**src/rtl/xclk_ctrl_pkg.sv**
```systemverilog
// Shared widths, reset default and FSM state encoding for the camera clock generator.
package xclk_ctrl_pkg;

  localparam int unsigned DIV_W    = 10;
  localparam int unsigned SETTLE_W = 8;
  localparam int unsigned DEF_DIV  = 2;

  typedef enum logic [1:0] {
    ST_IDLE   = 2'd0,
    ST_RUN    = 2'd1,
    ST_PEND   = 2'd2,
    ST_SETTLE = 2'd3
  } state_e;

endpackage

```
**src/rtl/xclk_phase_cnt.sv**
```systemverilog
// Half-period counter and output toggle for xclk_ctrl.
// load restarts a phase at a given level; clear parks counter and output at 0.
module xclk_phase_cnt
  import xclk_ctrl_pkg::*;
(
  input  logic             clk,
  input  logic             reset,
  input  logic             run_i,
  input  logic             load_i,
  input  logic             load_val_i,
  input  logic             clear_i,
  input  logic [DIV_W-1:0] div_i,
  output logic             wrap_o,
  output logic             outclk_o
);

  logic [DIV_W-1:0] cnt_q, cnt_d;
  logic             out_q, out_d;

  assign wrap_o   = (cnt_q == div_i);
  assign outclk_o = out_q;

  always_comb begin
    cnt_d = cnt_q;
    out_d = out_q;
    if (load_i) begin
      cnt_d = '0;
      out_d = load_val_i;
    end else if (clear_i) begin
      cnt_d = '0;
      out_d = 1'b0;
    end else if (run_i) begin
      if (wrap_o) begin
        cnt_d = '0;
        out_d = ~out_q;
      end else begin
        cnt_d = cnt_q + DIV_W'(1);
      end
    end
  end

  always_ff @(posedge clk) begin
    if (reset) begin
      cnt_q <= '0;
      out_q <= 1'b0;
    end else begin
      cnt_q <= cnt_d;
      out_q <= out_d;
    end
  end

endmodule

```
**src/rtl/xclk_ctrl.sv**
```systemverilog
// Camera clock generator with glitch-free reconfiguration: requests wait for the
// end of a low phase, then the new setting must produce a number of edges before stable.
module xclk_ctrl
  import xclk_ctrl_pkg::*;
#(
  parameter int unsigned DEFAULT_DIV   = DEF_DIV,
  parameter logic        DEFAULT_EN    = 1'b1,
  parameter int unsigned SETTLE_CYCLES = 4
) (
  input  logic             in_clk,
  input  logic             reset,
  input  logic             cfg_valid,
  output logic             cfg_ready,
  input  logic [DIV_W-1:0] cfg_div,
  input  logic             cfg_en,
  output logic             outclk,
  output logic             busy,
  output logic             stable
);

  localparam int unsigned SC_W = SETTLE_W + 1;
  localparam logic [SC_W-1:0] SETTLE_TGT = SC_W'(SETTLE_CYCLES);

  state_e              state_q;
  logic [DIV_W-1:0]    act_div_q, pend_div_q;
  logic                act_en_q, pend_en_q;
  logic [SETTLE_W-1:0] settle_q;
  logic                out_prev_q;

  logic            wrap, accept, safe, rise, run, clear;
  logic [SC_W-1:0] settle_inc;

  assign cfg_ready  = (state_q != ST_PEND);
  assign busy       = (state_q == ST_PEND) || (state_q == ST_SETTLE);
  assign stable     = (state_q == ST_RUN);
  assign accept     = cfg_valid & cfg_ready;
  assign safe       = (state_q == ST_PEND) & ~outclk & (wrap | ~act_en_q);
  assign rise       = outclk & ~out_prev_q;
  assign run        = act_en_q & (state_q != ST_IDLE);
  assign clear      = (state_q == ST_IDLE);
  assign settle_inc = {1'b0, settle_q} + SC_W'(1);

  xclk_phase_cnt u_phase (
    .clk        (in_clk),
    .reset      (reset),
    .run_i      (run),
    .load_i     (safe),
    .load_val_i (pend_en_q),
    .clear_i    (clear),
    .div_i      (act_div_q),
    .wrap_o     (wrap),
    .outclk_o   (outclk)
  );

  // Rising edges are counted one cycle late, so the edge made at the safe point is included.
  always_ff @(posedge in_clk) begin
    if (reset) begin
      state_q    <= DEFAULT_EN ? ST_SETTLE : ST_IDLE;
      act_div_q  <= DIV_W'(DEFAULT_DIV);
      act_en_q   <= DEFAULT_EN;
      pend_div_q <= '0;
      pend_en_q  <= 1'b0;
      settle_q   <= '0;
      out_prev_q <= 1'b0;
    end else begin
      out_prev_q <= outclk;
      case (state_q)
        ST_IDLE, ST_RUN: begin
          if (accept) begin
            pend_div_q <= cfg_div;
            pend_en_q  <= cfg_en;
            state_q    <= ST_PEND;
          end
        end
        ST_SETTLE: begin
          if (accept) begin
            pend_div_q <= cfg_div;
            pend_en_q  <= cfg_en;
            settle_q   <= '0;
            state_q    <= ST_PEND;
          end else if (rise) begin
            if (!settle_inc[SETTLE_W]) settle_q <= settle_inc[SETTLE_W-1:0];
            if (settle_inc >= SETTLE_TGT) state_q <= ST_RUN;
          end
        end
        ST_PEND: begin
          if (safe) begin
            act_div_q <= pend_div_q;
            act_en_q  <= pend_en_q;
            settle_q  <= '0;
            state_q   <= pend_en_q ? ST_SETTLE : ST_IDLE;
          end
        end
      endcase
    end
  end

endmodule

```
**config.mk**
```make
export PLATFORM = asap7
export DESIGN_NAME = xclk_ctrl
export DESIGN_NICKNAME = d
export VERILOG_FILES = /design/src/rtl/xclk_ctrl_pkg.sv /design/src/rtl/xclk_phase_cnt.sv /design/src/rtl/xclk_ctrl.sv
export SDC_FILE = /design/constraint.sdc
export NUM_CORES = 1
export LEC_CHECK = 0
export ABC_AREA = 0
export BUFFER_PORTS_ARGS = -buffer_cell BUFx4_ASAP7_75t_R
export CORE_MARGIN = 2
export CORE_UTILIZATION = 50
export CORNER = WC
export CTS_CLUSTER_DIAMETER = 50
export DETAILED_ROUTE_END_ITERATION = 12
export PLACE_DENSITY_LB_ADDON = 0.25
export SLEW_MARGIN = 20
export SYNTH_ARGS = -nofsm -noshare
export SYNTH_HDL_FRONTEND = slang
export SYNTH_HIERARCHICAL = 1
export SYNTH_MINIMUM_KEEP_SIZE = 0
export SYNTH_SLANG_ARGS = --single-unit
```
**constraint.sdc**
```tcl
# times in ps, capacitances in fF
create_clock -name in_clk -period 940 [get_ports in_clk]
set_input_delay 94 -clock in_clk [delete_from_list [all_inputs] [get_ports in_clk]]
set_output_delay 94 -clock in_clk [all_outputs]
set_load 2 [all_outputs]
```
-- Yosys cells after proc, flatten, opt, wreduce, memory -nomap -nowiden
Index checks and enable logic that the tools add are counted.
- output and inout bits: 4
- input port bits: 14
- register bits: 44
- logic and storage cells: 62
- $add $sub $neg: 2
- equality and inequality tests: 10
- multiplexer cells: 17
- bitwise gates (word level): 9
- $lt $le $gt $ge: 1
- reduce and logical (&&, ||, !) cells: 14
- operator list (kind ; count):
    8-bit 2-to-1 mux ; 4
    8-bit one-hot mux with 2 select lines ; 1
    2-bit 2-to-1 mux ; 6
    10-bit by 1-bit adder with 10-bit output, second input constant ; 1
    10-bit equality test ; 1
    10-bit 2-to-1 mux ; 1
    8-bit by 1-bit adder with 9-bit output, second input constant ; 1
    9-bit by 3-bit >= comparator with 1-bit output, second input constant ; 1
    4-bit AND reduction ; 2
    2-bit inequality test, second input constant ; 3
    3-bit inequality test, second input constant ; 2
    2-bit one-hot mux with 3 select lines ; 1
    2-bit AND reduction ; 3
    3-bit nonzero test ; 2
    3-bit OR reduction ; 2
    1-bit bitwise AND ; 5
    2-bit equality test, second input constant ; 2
    1-bit 2-to-1 mux ; 4
    2-bit nonzero test ; 2
    3-bit by 2-bit inequality test with 1-bit output, second input constant ; 1
    1-bit NOT ; 3
    2-bit by 1-bit equality test with 1-bit output, second input constant ; 1
    2-bit zero test ; 1
    2-bit OR reduction ; 1
    2 further kinds ; 2

-- Logic depth before layout (Yosys ltp)
Gate-level depths: netlist of run 1.
- depth after elaboration: 6
- depth in mapped cells: 14
- gate-level depth less buffers: 11

-- Modules after synthesis
Netlist of run 1, hierarchy kept.
- by module, submodules not included (module ; area each (um^2) ; instances ; sequential area each (um^2) ; cells each):
    xclk_ctrl ; 24.932 ; 1 ; 9.623 ; 205
    xclk_phase_cnt ; 11.970 ; 1 ; 3.208 ; 88

-- Least setup slack after synthesis of run 1
Ideal clock, no wire load.
- path kind: register -> register
- start: reg u_phase.cnt_q[7]
- end: reg u_phase.cnt_q[1]
- setup slack: 306.8 ps
- period minus slack after synthesis: 633.2 ps
- library setup time: 10.1 ps
- arrival time: 623.1 ps
- buffers on the path: 3
- required time: 929.9 ps
- cell stages (with the launch flop): 14
- cells stage by stage: DFFHQNx1 -> XNOR2x2 -> OR4x1 -> BUFx6f -> NOR3x1 -> NOR2x1 -> OR3x2 -> INVx2 -> BUFx3 -> NOR3x1 -> BUFx2 -> AND3x1 -> OA31x2 -> OR3x1
- word-level cells in the longest chain between the ends: 4
- elaborated cells between the ends (all ways): 5
- classes of those cells: eq/ne: 1; mux: 1; bitwise: 2; reduce/logical: 1
- RTL lines (element ; RTL line ; text):
    from (decl) ; xclk_phase_cnt.sv:17 ; logic [DIV_W-1:0] cnt_q, cnt_d;
    from (signal assigned) ; xclk_phase_cnt.sv:47 ; cnt_q <= cnt_d;
    10-bit equality test ; xclk_phase_cnt.sv:20 ; assign wrap_o = (cnt_q == div_i);
    net wrap ; xclk_ctrl.sv:30 ; logic wrap, accept, safe, rise, run, clear;
    1-bit OR ; xclk_ctrl.sv:37 ; assign safe = (state_q == ST_PEND) & ~outclk & (wrap | ~act_en_q);
    1-bit bitwise AND ; xclk_ctrl.sv:37 ;
    net safe ; xclk_ctrl.sv:30 ;
    3-bit OR reduction (no line) ; n/a ;
The timed path passes the listed nets, and every way through them passes these cells.
A chain may end at the register's enable or synchronous reset.

-- Worst setup path in the final report of run 1
- start: reg u_phase.cnt_q[0]
- end: reg u_phase.cnt_q[1]
- word-level cells in the longest chain between the ends: 4
- elaborated cells between the ends (all ways): 6
- classes of those cells: add/sub: 1; eq/ne: 1; mux: 1; bitwise: 2; reduce/logical: 1
- RTL lines (element ; RTL line):
    10-bit equality test * ; xclk_phase_cnt.sv:20
    net wrap ; xclk_ctrl.sv:30
    1-bit OR ; xclk_ctrl.sv:37
    1-bit bitwise AND ; xclk_ctrl.sv:37
    3-bit OR reduction (no line) ; n/a
Mark *: on every way through the listed nets, which the timed path passes. The rest lies on a longest branch.

==> summary.txt, run 1 <==
Critical path
  • Worst setup SP type: flip-flop
  • Crit-path most repeated cell: NOR3x1
  • Endpoint type of the worst setup path: flip-flop
  • Crit Path Max Fanout: 25
  • Reg2reg end: u_phase/cnt_q[1]
  • Critical path type: flip-flop to flip-flop
  • R2r setup slk: 218 ps
  • Arrival time worst endpoint: 812 ps
  • FF-to-FF path depth: 10
  • Worst Path Required: 1030 ps
  • Cell Chain, Critical Path: XNOR2x1 > OR4x1 > NOR3x1 > NOR2x1 > OR3x2 > INVx2 > NOR3x1 > AND4x1 > OA31x2 > OR3x1
  • Max stage delay cell, worst path: DFFHQNx1
  • Slowest stage delay, CP: 135 ps
  • Critical R2R Launch: u_phase/cnt_q[0]

STA
  • Final setup violation count: 0
  • Relative slew slack: 0.2772
  • Period utilization: 0.7678
  • Achievable frequency: 1.386 GHz
  • Final WS setup: 218.3 ps
  • Sum Neg Setup Slack: 0 ps
  • Final hold vios: 0
  • RSZ-0062 raised after global routing: no
  • Layout Skew: 9.385 ps
  • Slew Viols, Final: 0
  • Final Critical Period: 721.7 ps
  • Worst slew pin tran: 231.3 ps

Placed design
  • DP Area: 37.09 µm²
  • Post-DP HPWL: 405.9 µm
  • Pre-CTS WS: 226.8 ps
  • GPL Wtd Cong: 0.5951
  • PortBufs: 17

CTS
  • # resized after CTS: 0
  • CTS tree: done
  • Depth of the CTS H-tree: 2
  • Clock sinks: 44
  • Clock transition at path regs: 67 ps
  • Hold_buf cts: 0
  • TritonCTS buffer count: 5
  • Clk Latency, worst-skew pair: 83 ps
  • CTS Root Cell: BUFx2
  • CTS Buffer Depth: 2
  • Post-CTS Setup Bufs: 0

Finish
  • Most frequent cells in the layout: DFFHQNx1 (44), INVx1 (35), NAND2x1 (29)
  • Antenna cells: 0
  • Design Area, Final: 37.75 µm²
  • Area delta synth->final: 2.291%
  • Share of post-route cells with drive strength above 1: 0.3321
  • Final net count: 293
  • Commonest non-fill, non-tap cell in the layout: DFFHQNx1
  • Fillers: 387

Hold path
  • Worst hold path class: primary input to flip-flop
  • HP Start: reset
  • Hold worst-path end: settle_q[6]
  • Hold path cells: 2

Detailed routing
  • WL/cell: 1.611 µm
  • Vias post-DR: 2263
  • Iteration-0 DRC Markers: 75
  • DRC: 0
  • WL final: 551 µm
  • Total iterations of the first detailed-routing run: 3
  • Routed vias/inst: 6.617
  • Antenna Nets Post-Route: 0

Power
  • Lkg Pwr: 443.8 nW
  • Maximum VDD drop: 759.5 µV
  • Pwr dens: 2729 mW/mm²

Logic synthesis
  • Mapped Cells: 293
  • Sequential-to-total area share from yosys stat: 0.3477
  • Mapped Area: 36.90 µm²
  • Syn_area_per_cell: 0.1259 µm²
  • Syn. warnings: 33
  • Mapped Nets: 307
  • Seq cells post-synth: 44
  • Synth cell types: 37

GRT
  • Total track usage: 0.04239
  • First-pass GRT wire length: 938 µm
  • Largest net degree at the start of global routing: 30
  • Vias in the first global route: 2077
  • Gr ovfl total: 0

Floorplan
  • Initial core utilization: 0.5167
  • Core Box Area: 71.41 µm²
  • IO Pins: 18
  • Rows: 31
  • Die area: 158.5 µm²
  • DIE WIDTH: 12.59 µm
  • Die Ht: 12.59 µm

Run status
  • Status: completed

Flow run
  • Max-capacitance violation count: 0
[per-stage QoR]
step / cells / util / hold slack [ps] / total power [W]
2_1_floorplan: 293 / - / 90.99 / 0.00008339
3_3_place_gp: 334 / 0.5194 / 98.56 / 0.00008310
3_5_place_dp: 334 / 0.5194 / 97.78 / 0.00008325
4_1_cts: 342 / 0.5286 / 43.91 / 0.0001036
5_1_grt: 342 / 0.5286 / 42.26 / 0.0001067
6_report: 342 / 0.5286 / 45.87 / 0.0001030
[where the power goes]
part           leakage [nW]  switching (W)  internal (W)  total [W]
Clock                  9.43      0.0000147    0.00000681  0.0000215
Sequential              119     0.00000441     0.0000486  0.0000531
Combinational           316      0.0000138     0.0000143  0.0000284
[worst max path at each step]
stage,cells past startpoint,slack [ps],startpoint,endpoint
2_1_floorplan,13,307,u_phase/cnt_q[7],u_phase/cnt_q[1]
3_5_place_dp,10,227,u_phase/cnt_q[0],u_phase/cnt_q[1]
3_3_place_gp,10,233,u_phase/cnt_q[0],u_phase/cnt_q[1]
6_report,10,218,u_phase/cnt_q[0],u_phase/cnt_q[1]
4_1_cts,10,224,u_phase/cnt_q[0],u_phase/cnt_q[1]
5_1_grt,10,192,u_phase/cnt_q[8],u_phase/cnt_q[1]
[kinds of logic after synthesis]
group | count (synthesis) | share of synthesized area
XOR/XNOR | 12 | 0.05294
AND/OR/NAND/NOR | 104 | 0.2762
buffers and inverters | 76 | 0.1383
flip-flops | 44 | 0.3477
AO/OA/AOI/OAI | 57 | 0.1849
[Yosys cell counts]
cell,instances,area (µm²)
XNOR2x1,2,0.3499
AO21x2,1,0.1021
OR5x1,7,0.8165
AO32x1,4,0.4666
AO21x1,15,1.312
AND4x2,1,0.1166
BUFx2,19,1.385
DFFHQNx1,44,12.83
AOI211x1,1,0.1750
BUFx6f,5,0.7290
AND4x1,9,0.9185
OR4x2,3,0.3499
OR3x2,2,0.2041
AO31x2,2,0.4666
INVx4,1,0.08748
AND3x1,6,0.5249
AND5x1,2,0.2333
OA21x2,4,0.4082
AOI21x1,2,0.2333
OR2x2,4,0.3499
OA31x2,3,0.6561
AOI221x1,1,0.2041
NOR2x2,1,0.1458
NAND2x1,29,2.537
AND2x2,9,0.7873
INVx2,1,0.05832
NOR3x1,4,0.6415
INVx1,35,1.531
XNOR2x2,7,1.123
OAI21x1,1,0.1166
OA211x2,23,2.683
NOR2x1,8,0.6998
XOR2x2,3,0.4811
NAND2x2,2,0.2916
BUFx3,15,1.312
OR3x1,11,0.9623
OR4x1,6,0.6124
[registers in the layout (all words and copies together) (netlist names)]
signal / flops
u_phase/outclk_o: 1
out_prev_q: 1
settle_q: 8
pend_div_q: 10
pend_en_q: 1
act_div_q: 10
u_phase/cnt_q: 10
act_en_q: 1
state_q: 2
[worst max-delay path, delay by kind of cell (launching register included)]
family / cells / cell delay [ps]
compound gates: 1 / 40
xor+xnor: 1 / 48
buf+inv: 1 / 76
flops: 1 / 135
simple gates: 7 / 427
[area by class of cell]
| class | instances | area, µm² | area share |
|---|---|---|---|
| Clock buffer | 6 | 0.4811 | 0.01275 |
| Tap cell | 62 | 1.808 | 0.04789 |
| Clock inverter | 2 | 0.1750 | 0.004635 |
| Inverter | 37 | 1.677 | 0.04442 |
| Multi-Input combinational cell | 173 | 18.97 | 0.5025 |
| Sequential cell | 44 | 12.83 | 0.3399 |
| Timing Repair Buffer | 18 | 1.808 | 0.04789 |
[metal layers]
layer  share of wire  up-vias  track usage  wire, µm
M7                 0        -            0         0
M6                 0        0            0         0
M5             0.020        0      0.01156        11
M4             0.076        9      0.01520        42
M3              0.45       81      0.07822       248
M2              0.45     1217       0.1014       248
M1                 -      956            -         -
Note: power is estimated with default switching activity, not from simulation.
==> run 2: changes to the inputs <==
==> constraint.sdc (replaced) <==
# times in ps, capacitances in fF
create_clock -name in_clk -period 640 [get_ports in_clk]
set_input_delay 64 -clock in_clk [delete_from_list [all_inputs] [get_ports in_clk]]
set_output_delay 64 -clock in_clk [all_outputs]
set_load 2 [all_outputs]
==> run 2 against run 1 <==
  * Non-clock buffer count rose by 8
  * Clock power rose by 99%
  * Worst setup slack got worse by 190 ps
  * Die area did not move
  * Sequential power rose by 44%
  * Via count rose by 2.2%
  * Power rose by 60%
  * Hold slack got worse by 31 ps
  * First-iteration DRC count rose by 12%
  * Sequential cell count did not move
  * Clock-buffer cell count did not move
  * Critical path type unchanged
  * Critical endpoint is now act_div_q[2]
  * Largest cell class unchanged
==> summary.txt, run 2 (synthesis gave the netlist of run 1 again) <==
CTS
  • # resized after CTS: 0 (unchanged)
  • Clock transition at path regs: 71 ps (+3 ps)
  • CTS tree: done
  • CTS Root Cell: BUFx2
  • Depth of the CTS H-tree: 2 (unchanged)
  • CTS Buffer Depth: 2 (unchanged)
  • Clock sinks: 44 (unchanged)
  • Hold_buf cts: 0 (unchanged)
  • TritonCTS buffer count: 5 (unchanged)
  • Post-CTS Setup Bufs: 0 (unchanged)
  • Clk Latency, worst-skew pair: 85 ps (+2 ps)

Critical path
  • Setup crit start: u_phase/cnt_q[5]
  • FF-to-FF path depth: 8 (-2)
  • Arrival time worst endpoint: 669 ps (-143 ps)
  • Worst setup SP type: flip-flop
  • Max stage delay cell, worst path: DFFHQNx1
  • Cell Chain, Critical Path: XNOR2x2 > OR4x1 > NOR3x1 > NOR2x1 > OR3x2 > INVx2 > BUFx2 > OA211x2
  • R2r setup slk: 33 ps (-186 ps)
  • Critical path type: flip-flop to flip-flop
  • Cell family with most CP delay: simple AND/OR/NAND/NOR gates
  • Worst Path Required: 702 ps (-328 ps)
  • Worst setup path endpoint: act_div_q[2]
  • Levels on crit path: 8 (-2)
  • Crit Path Max Fanout: 20 (-20%)
  • Reg2reg end: act_div_q[2]
  • Slowest stage delay, CP: 117 ps (-18 ps)
  • CP bufs+invs: 2 (+1)
  • Critical R2R Launch: u_phase/cnt_q[5]
  • Endpoint type of the worst setup path: flip-flop

GRT
  • Largest net degree at the start of global routing: 30 (unchanged)
  • First-pass GRT wire length: 963 µm (+2.7%)
  • Gr ovfl total: 0 (unchanged)
  • Total track usage: 0.04379 (+0.001407)
  • Vias in the first global route: 2071 (-0.29%)

Power
  • Pwr Total: 0.0001645 W (+60%)
  • Net Switching: 0.00004988 W (+52%)
  • Int Pwr: 0.0001141 W (+64%)
  • Pwr dens: 4238 mW/mm² (+55%)
  • Lkg Pwr: 466.0 nW (+5.0%)
  • Combinational power share: 0.276 (about the same)
  • Flop pwr share: 0.463 (-0.053)
  • Net Sw Frac: 0.3033 (-0.01607)
  • Clock power frac: 0.260 (+0.051)
  • Maximum VDD drop: 1641 µV (+120%)

Detailed routing
  • Antenna Nets Post-Route: 0 (unchanged)
  • DRC: 0 (unchanged)
  • Iteration-0 DRC Markers: 84 (+12%)
  • Routed vias/inst: 6.606 (-0.17%)
  • Vias post-DR: 2312 (+2.2%)
  • WL final: 556 µm (+0.91%)
  • WL/cell: 1.589 µm (-1.4%)
  • Total iterations of the first detailed-routing run: 3 (unchanged)

Floorplan
  • Die area: 158.5 µm² (unchanged)
  • IO Pins: 18 (unchanged)
  • Initial core utilization: 0.5167 (unchanged)
  • Rows: 31 (unchanged)
  • Core Box Area: 71.41 µm² (unchanged)
  • Die Ht: 12.59 µm (unchanged)
  • DIE WIDTH: 12.59 µm (unchanged)

Placed design
  • PortBufs: 17 (unchanged)
  • Placed Instances: 340 (+1.8%)
  • Pre-CTS WS: 45.30 ps (-181.5 ps)
  • GPL Wtd Cong: 0.5847 (-1.7%)
  • Post-DP HPWL: 406.3 µm (about the same)

STA
  • Final hold vios: 0 (unchanged)
  • Final setup violation count: 0 (unchanged)
  • Period utilization: 0.9490 (+0.1812)
  • Final WS setup: 32.66 ps (-185.6 ps)
  • Final Critical Period: 607.3 ps (-114.4 ps)
  • RSZ-0062 raised after global routing: no
  • Worst slew pin tran: 167.2 ps (-64.05 ps)
  • Layout Skew: 9.661 ps (+0.2756 ps)
  • Sum Neg Setup Slack: 0 ps (unchanged)
  • Achievable frequency: 1.647 GHz (+19%)
  • Slew Viols, Final: 0 (unchanged)
  • Relative slew slack: 0.4774 (+0.2002)

Finish
  • Largest regs: act_div_q: 10 flops, pend_div_q: 10 flops, u_phase/cnt_q: 10 flops
  • Fillers: 391 (+1.0%)
  • Layout Cells excl Fill: 350 (+2.3%)
  • Antenna cells: 0 (unchanged)
  • Area occupied by multi-input gates: 18.97 µm² (unchanged)
  • Final net count: 301 (+2.7%)
  • Area delta synth->final: 5.176%
  • Core Util, Final: 0.5435 (+0.01490)
  • Share of post-route cells with drive strength above 1: 0.3507 (+0.01855)
  • Sequential cell area: 12.83 µm² (unchanged)
  • Commonest non-fill, non-tap cell in the layout: DFFHQNx1
  • Most frequent cells in the layout: DFFHQNx1 (44), INVx1 (35), NAND2x1 (29)

Hold path
  • Worst hold path class: primary input to flip-flop

Run status
  • Status: completed

Flow run
  • Max-capacitance violation count: 0 (unchanged)
run 2: changes by cell type in the layout (fill, tap and decap cells not counted):
| cell | previous run | this run |
|---|---|---|
| BUFx4f | 1 | 0 |
| BUFx2 | 6 | 12 |
| INVx6 | 0 | 1 |
| BUFx6f | 0 | 2 |
| INVx5 | 1 | 0 |
| BUFx24 | 0 | 1 |
run 2: power by group through the flow:
stage,clock [W],combinational (W),sequential [W]
2_1_floorplan,0,0.0000441,0.0000781
3_3_place_gp,0,0.0000450,0.0000789
3_5_place_dp,0,0.0000450,0.0000789
4_1_cts,0.0000434,0.0000451,0.0000762
5_1_grt,0.0000454,0.0000479,0.0000767
6_report,0.0000428,0.0000455,0.0000762
run 2: cell type report:
class                           count  share of cell area
Multi-Input combinational cell    173              0.4887
Clock inverter                      2            0.004884
Tap cell                           62             0.04658
Clock buffer                        6             0.02066
Inverter                           37             0.04320
Timing Repair Buffer               26             0.06536
Sequential cell                    44              0.3306
run 2: metrics by stage:
stage / instance area [µm²] / hold WS [ps]
after floorplan: 36.90 / 90.99
after global placement: 37.53 / 98.42
after detailed placement: 37.53 / 95.30
after CTS: 38.52 / 12.73
after global routing: 38.81 / 10.13
final: 38.81 / 14.44
run 2: routing by layer:
layer / global-route usage / up-vias / share of wire / wire (µm)
M1: - / 972 / - / -
M2: 0.1090 / 1239 / 0.46 / 254
M3: 0.07597 / 91 / 0.44 / 247
M4: 0.01545 / 10 / 0.070 / 39
M5: 0.01382 / 0 / 0.027 / 15
M6: 0 / 0 / 0 / 0
M7: 0 / - / 0 / 0
run 2: worst min-delay path by stage:
stage | end | depth (start not counted) | start
after floorplan | settle_q[7] | 1 | settle_q[7]
after CTS | settle_q[6] | 2 | reset
after global placement | settle_q[7] | 1 | settle_q[7]
after global routing | settle_q[6] | 2 | reset
final | settle_q[6] | 2 | reset
after detailed placement | settle_q[7] | 1 | settle_q[7]
==> run 3: changes to the inputs <==
--- a/config.mk
+++ b/config.mk
@@ -7,7 +7,7 @@
 export LEC_CHECK = 0
 export ABC_AREA = 0
 export BUFFER_PORTS_ARGS = -buffer_cell BUFx4_ASAP7_75t_R
-export CORE_MARGIN = 2
+export CORE_ASPECT_RATIO = 0.5
 export CORE_UTILIZATION = 50
 export CORNER = WC
 export CTS_CLUSTER_DIAMETER = 50
==> run 3 against run 2 <==
  * Clock-buffer cell count rose by 1
  * Fmax grew 1.6%
  * Cell count fell by 5.1%
  * Via count is 4.9% higher
  * Combinational power up 1%
  * Die area shrank 28%
  * Power increased by 5.2%
  * Hold slack improved by 10 ps
  * Register-to-register slack better by 9.8 ps
  * Sequential cell count is the same
  * Clock power increased by 19%
  * Clock skew down 4.2 ps
  * Critical path type unchanged
  * Highest routed layer unchanged
==> summary.txt, run 3 (synthesis gave the netlist of run 1 again) <==
Power
  • Net Sw Frac: 0.2868 (-0.01645)
  • Int Pwr: 0.0001230 W (+7.7%)
  • Pwr dens: 4496 mW/mm² (+6.1%)
  • Combinational power share: 0.266 (-0.010)
  • Clock power frac: 0.294 (+0.034)
  • Net Switching: 0.00004964 W (-0.50%)
  • Flop pwr share: 0.441 (-0.022)
  • Lkg Pwr: 470.6 nW (+0.99%)
  • Maximum VDD drop: 1783 µV (+8.7%)

Finish
  • Antenna cells: 0 (unchanged)
  • Area occupied by multi-input gates: 18.97 µm² (unchanged)
  • Sequential cell area: 12.83 µm² (unchanged)
  • Area delta synth->final: 4.307%
  • Fillers: 369 (-5.6%)
  • Most frequent cells in the layout: DFFHQNx1 (44), INVx1 (35), NAND2x1 (29)
  • Core Util, Final: 0.5357 (-0.007773)
  • Commonest non-fill, non-tap cell in the layout: DFFHQNx1
  • Share of post-route cells with drive strength above 1: 0.3507 (unchanged)
  • Largest regs: act_div_q: 10 flops, pend_div_q: 10 flops, u_phase/cnt_q: 10 flops
  • Final net count: 301 (unchanged)

STA
  • Final hold vios: 0 (unchanged)
  • Relative slew slack: 0.4626 (-0.01477)
  • Worst hold margin: 24.54 ps (+10.10 ps)
  • RSZ-0062 raised after global routing: no
  • Final setup violation count: 0 (unchanged)
  • Layout Skew: 5.486 ps (-4.175 ps)
  • Final WS setup: 42.47 ps (+9.809 ps)
  • Worst slew pin tran: 172.0 ps (+4.727 ps)
  • Final Critical Period: 597.5 ps (-9.809 ps)
  • Period utilization: 0.9336 (-0.01533)
  • Sum Neg Setup Slack: 0 ps (unchanged)
  • Slew Viols, Final: 0 (unchanged)
  • Achievable frequency: 1.674 GHz (+1.6%)

Critical path
  • Worst setup SP type: flip-flop
  • Arrival time worst endpoint: 681 ps (+12 ps)
  • Crit Path Max Fanout: 20 (unchanged)
  • Max stage delay cell, worst path: DFFHQNx1
  • Cell Chain, Critical Path: XNOR2x2 > OR4x1 > NOR3x1 > NOR2x1 > OR3x2 > INVx2 > BUFx2 > NAND2x1 > OA211x2
  • Endpoint type of the worst setup path: flip-flop
  • Critical path type: flip-flop to flip-flop
  • Slowest stage delay, CP: 106 ps (-11 ps)
  • Worst Path Required: 724 ps (+22 ps)

Placed design
  • PortBufs: 17 (unchanged)
  • Post-DP HPWL: 439.8 µm (+8.2%)
  • GPL Wtd Cong: 0.5219 (-11%)
  • Pre-CTS WS: 44.20 ps (-1.097 ps)

Floorplan
  • IO Pins: 18 (unchanged)
  • Rows: 22 (-29%)
  • Die area: 114.3 µm² (-28%)
  • Core Box Area: 71.85 µm² (+0.61%)
  • Die Ht: 8.075 µm (-36%)
  • DIE WIDTH: 14.15 µm (+12%)
  • Initial core utilization: 0.5136 (-0.003143)

GRT
  • Vias in the first global route: 2236 (+8.0%)
  • First-pass GRT wire length: 1001 µm (+3.9%)
  • Total track usage: 0.06743 (+0.02364)
  • Largest net degree at the start of global routing: 21 (-30%)
  • Gr ovfl total: 0 (unchanged)

Detailed routing
  • Total iterations of the first detailed-routing run: 3 (unchanged)
  • Antenna Nets Post-Route: 0 (unchanged)
  • WL final: 597 µm (+7.4%)
  • WL/cell: 1.798 µm (+13%)
  • DRC: 0 (unchanged)
  • Vias post-DR: 2425 (+4.9%)
  • Routed vias/inst: 7.304 (+11%)
  • Iteration-0 DRC Markers: 68 (-19%)

CTS
  • # resized after CTS: 0 (unchanged)
  • Clock transition at path regs: 39 ps (-31 ps)
  • Hold_buf cts: 0 (unchanged)
  • CTS tree: done
  • TritonCTS buffer count: 5 (unchanged)
  • Clock sinks: 44 (unchanged)
  • CTS Root Cell: BUFx4
  • Post-CTS Setup Bufs: 0 (unchanged)
  • Clk Latency, worst-skew pair: 83 ps (about the same)
  • CTS Buffer Depth: 2 (unchanged)
  • Depth of the CTS H-tree: 2 (unchanged)

Flow run
  • Max-capacitance violation count: 0 (unchanged)

Hold path
  • Worst hold path class: primary input to flip-flop

Run status
  • Status: completed
==> run 3: area by class of cell <==
class                      instances  area share
clock buffer                       7     0.02992
clock inverter                     1    0.001894
sequential                        44      0.3333
multi-input combinational        173      0.4928
inverter                          37     0.04356
timing repair buffer              26     0.06515
tap                               44     0.03333
==> run 3: power by group through the flow <==
stage,logic [W],clock network [W],registers [W]
floorplan,0.0000441,0,0.0000781
global placement,0.0000450,0,0.0000789
detailed placement,0.0000459,0,0.0000789
CTS,0.0000461,0.0000514,0.0000762
global route,0.0000484,0.0000532,0.0000765
finish,0.0000460,0.0000508,0.0000763
==> run 3: metal layers <==
layer  wire [µm]  vias to the layer above  GRT usage  part of all wire
M1             -                      972          -                 -
M2           255                     1337     0.1575              0.43
M3           287                       94     0.1306              0.48
M4            37                       22    0.02336             0.062
M5            17                        0    0.01775             0.028
M6             0                        0          0                 0
M7             0                        -          0                 0
==> run 3: final timing paths <==
path                         start           end  slack, ps  cells after the start
setup / recovery  u_phase/cnt_q[8]  act_div_q[7]         42                      9
hold / removal               reset   settle_q[6]         25                      2
setup reg to reg  u_phase/cnt_q[8]  act_div_q[7]         42                      9
hold reg to reg        settle_q[7]   settle_q[7]        102                      1
==> run 3: worst max-delay path, delay by kind of cell, from the launching register on <==
kind | cells | cell delay [ps]
and+or+nand+nor | 5 | 252
DFF | 1 | 106
AOI/OAI and AO/OA | 1 | 58
xor gates and xnor gates | 1 | 66
buffers and inverters | 2 | 113
==> run 3: per-stage QoR <==
step           total power (W)  std cells  cell area, µm²
2_1_floorplan        0.0001222        293           36.90
3_3_place_gp         0.0001239        322           37.00
3_5_place_dp         0.0001248        324           37.27
4_1_cts              0.0001737        332           38.49
5_1_grt              0.0001781        332           38.49
6_report             0.0001731        332           38.49
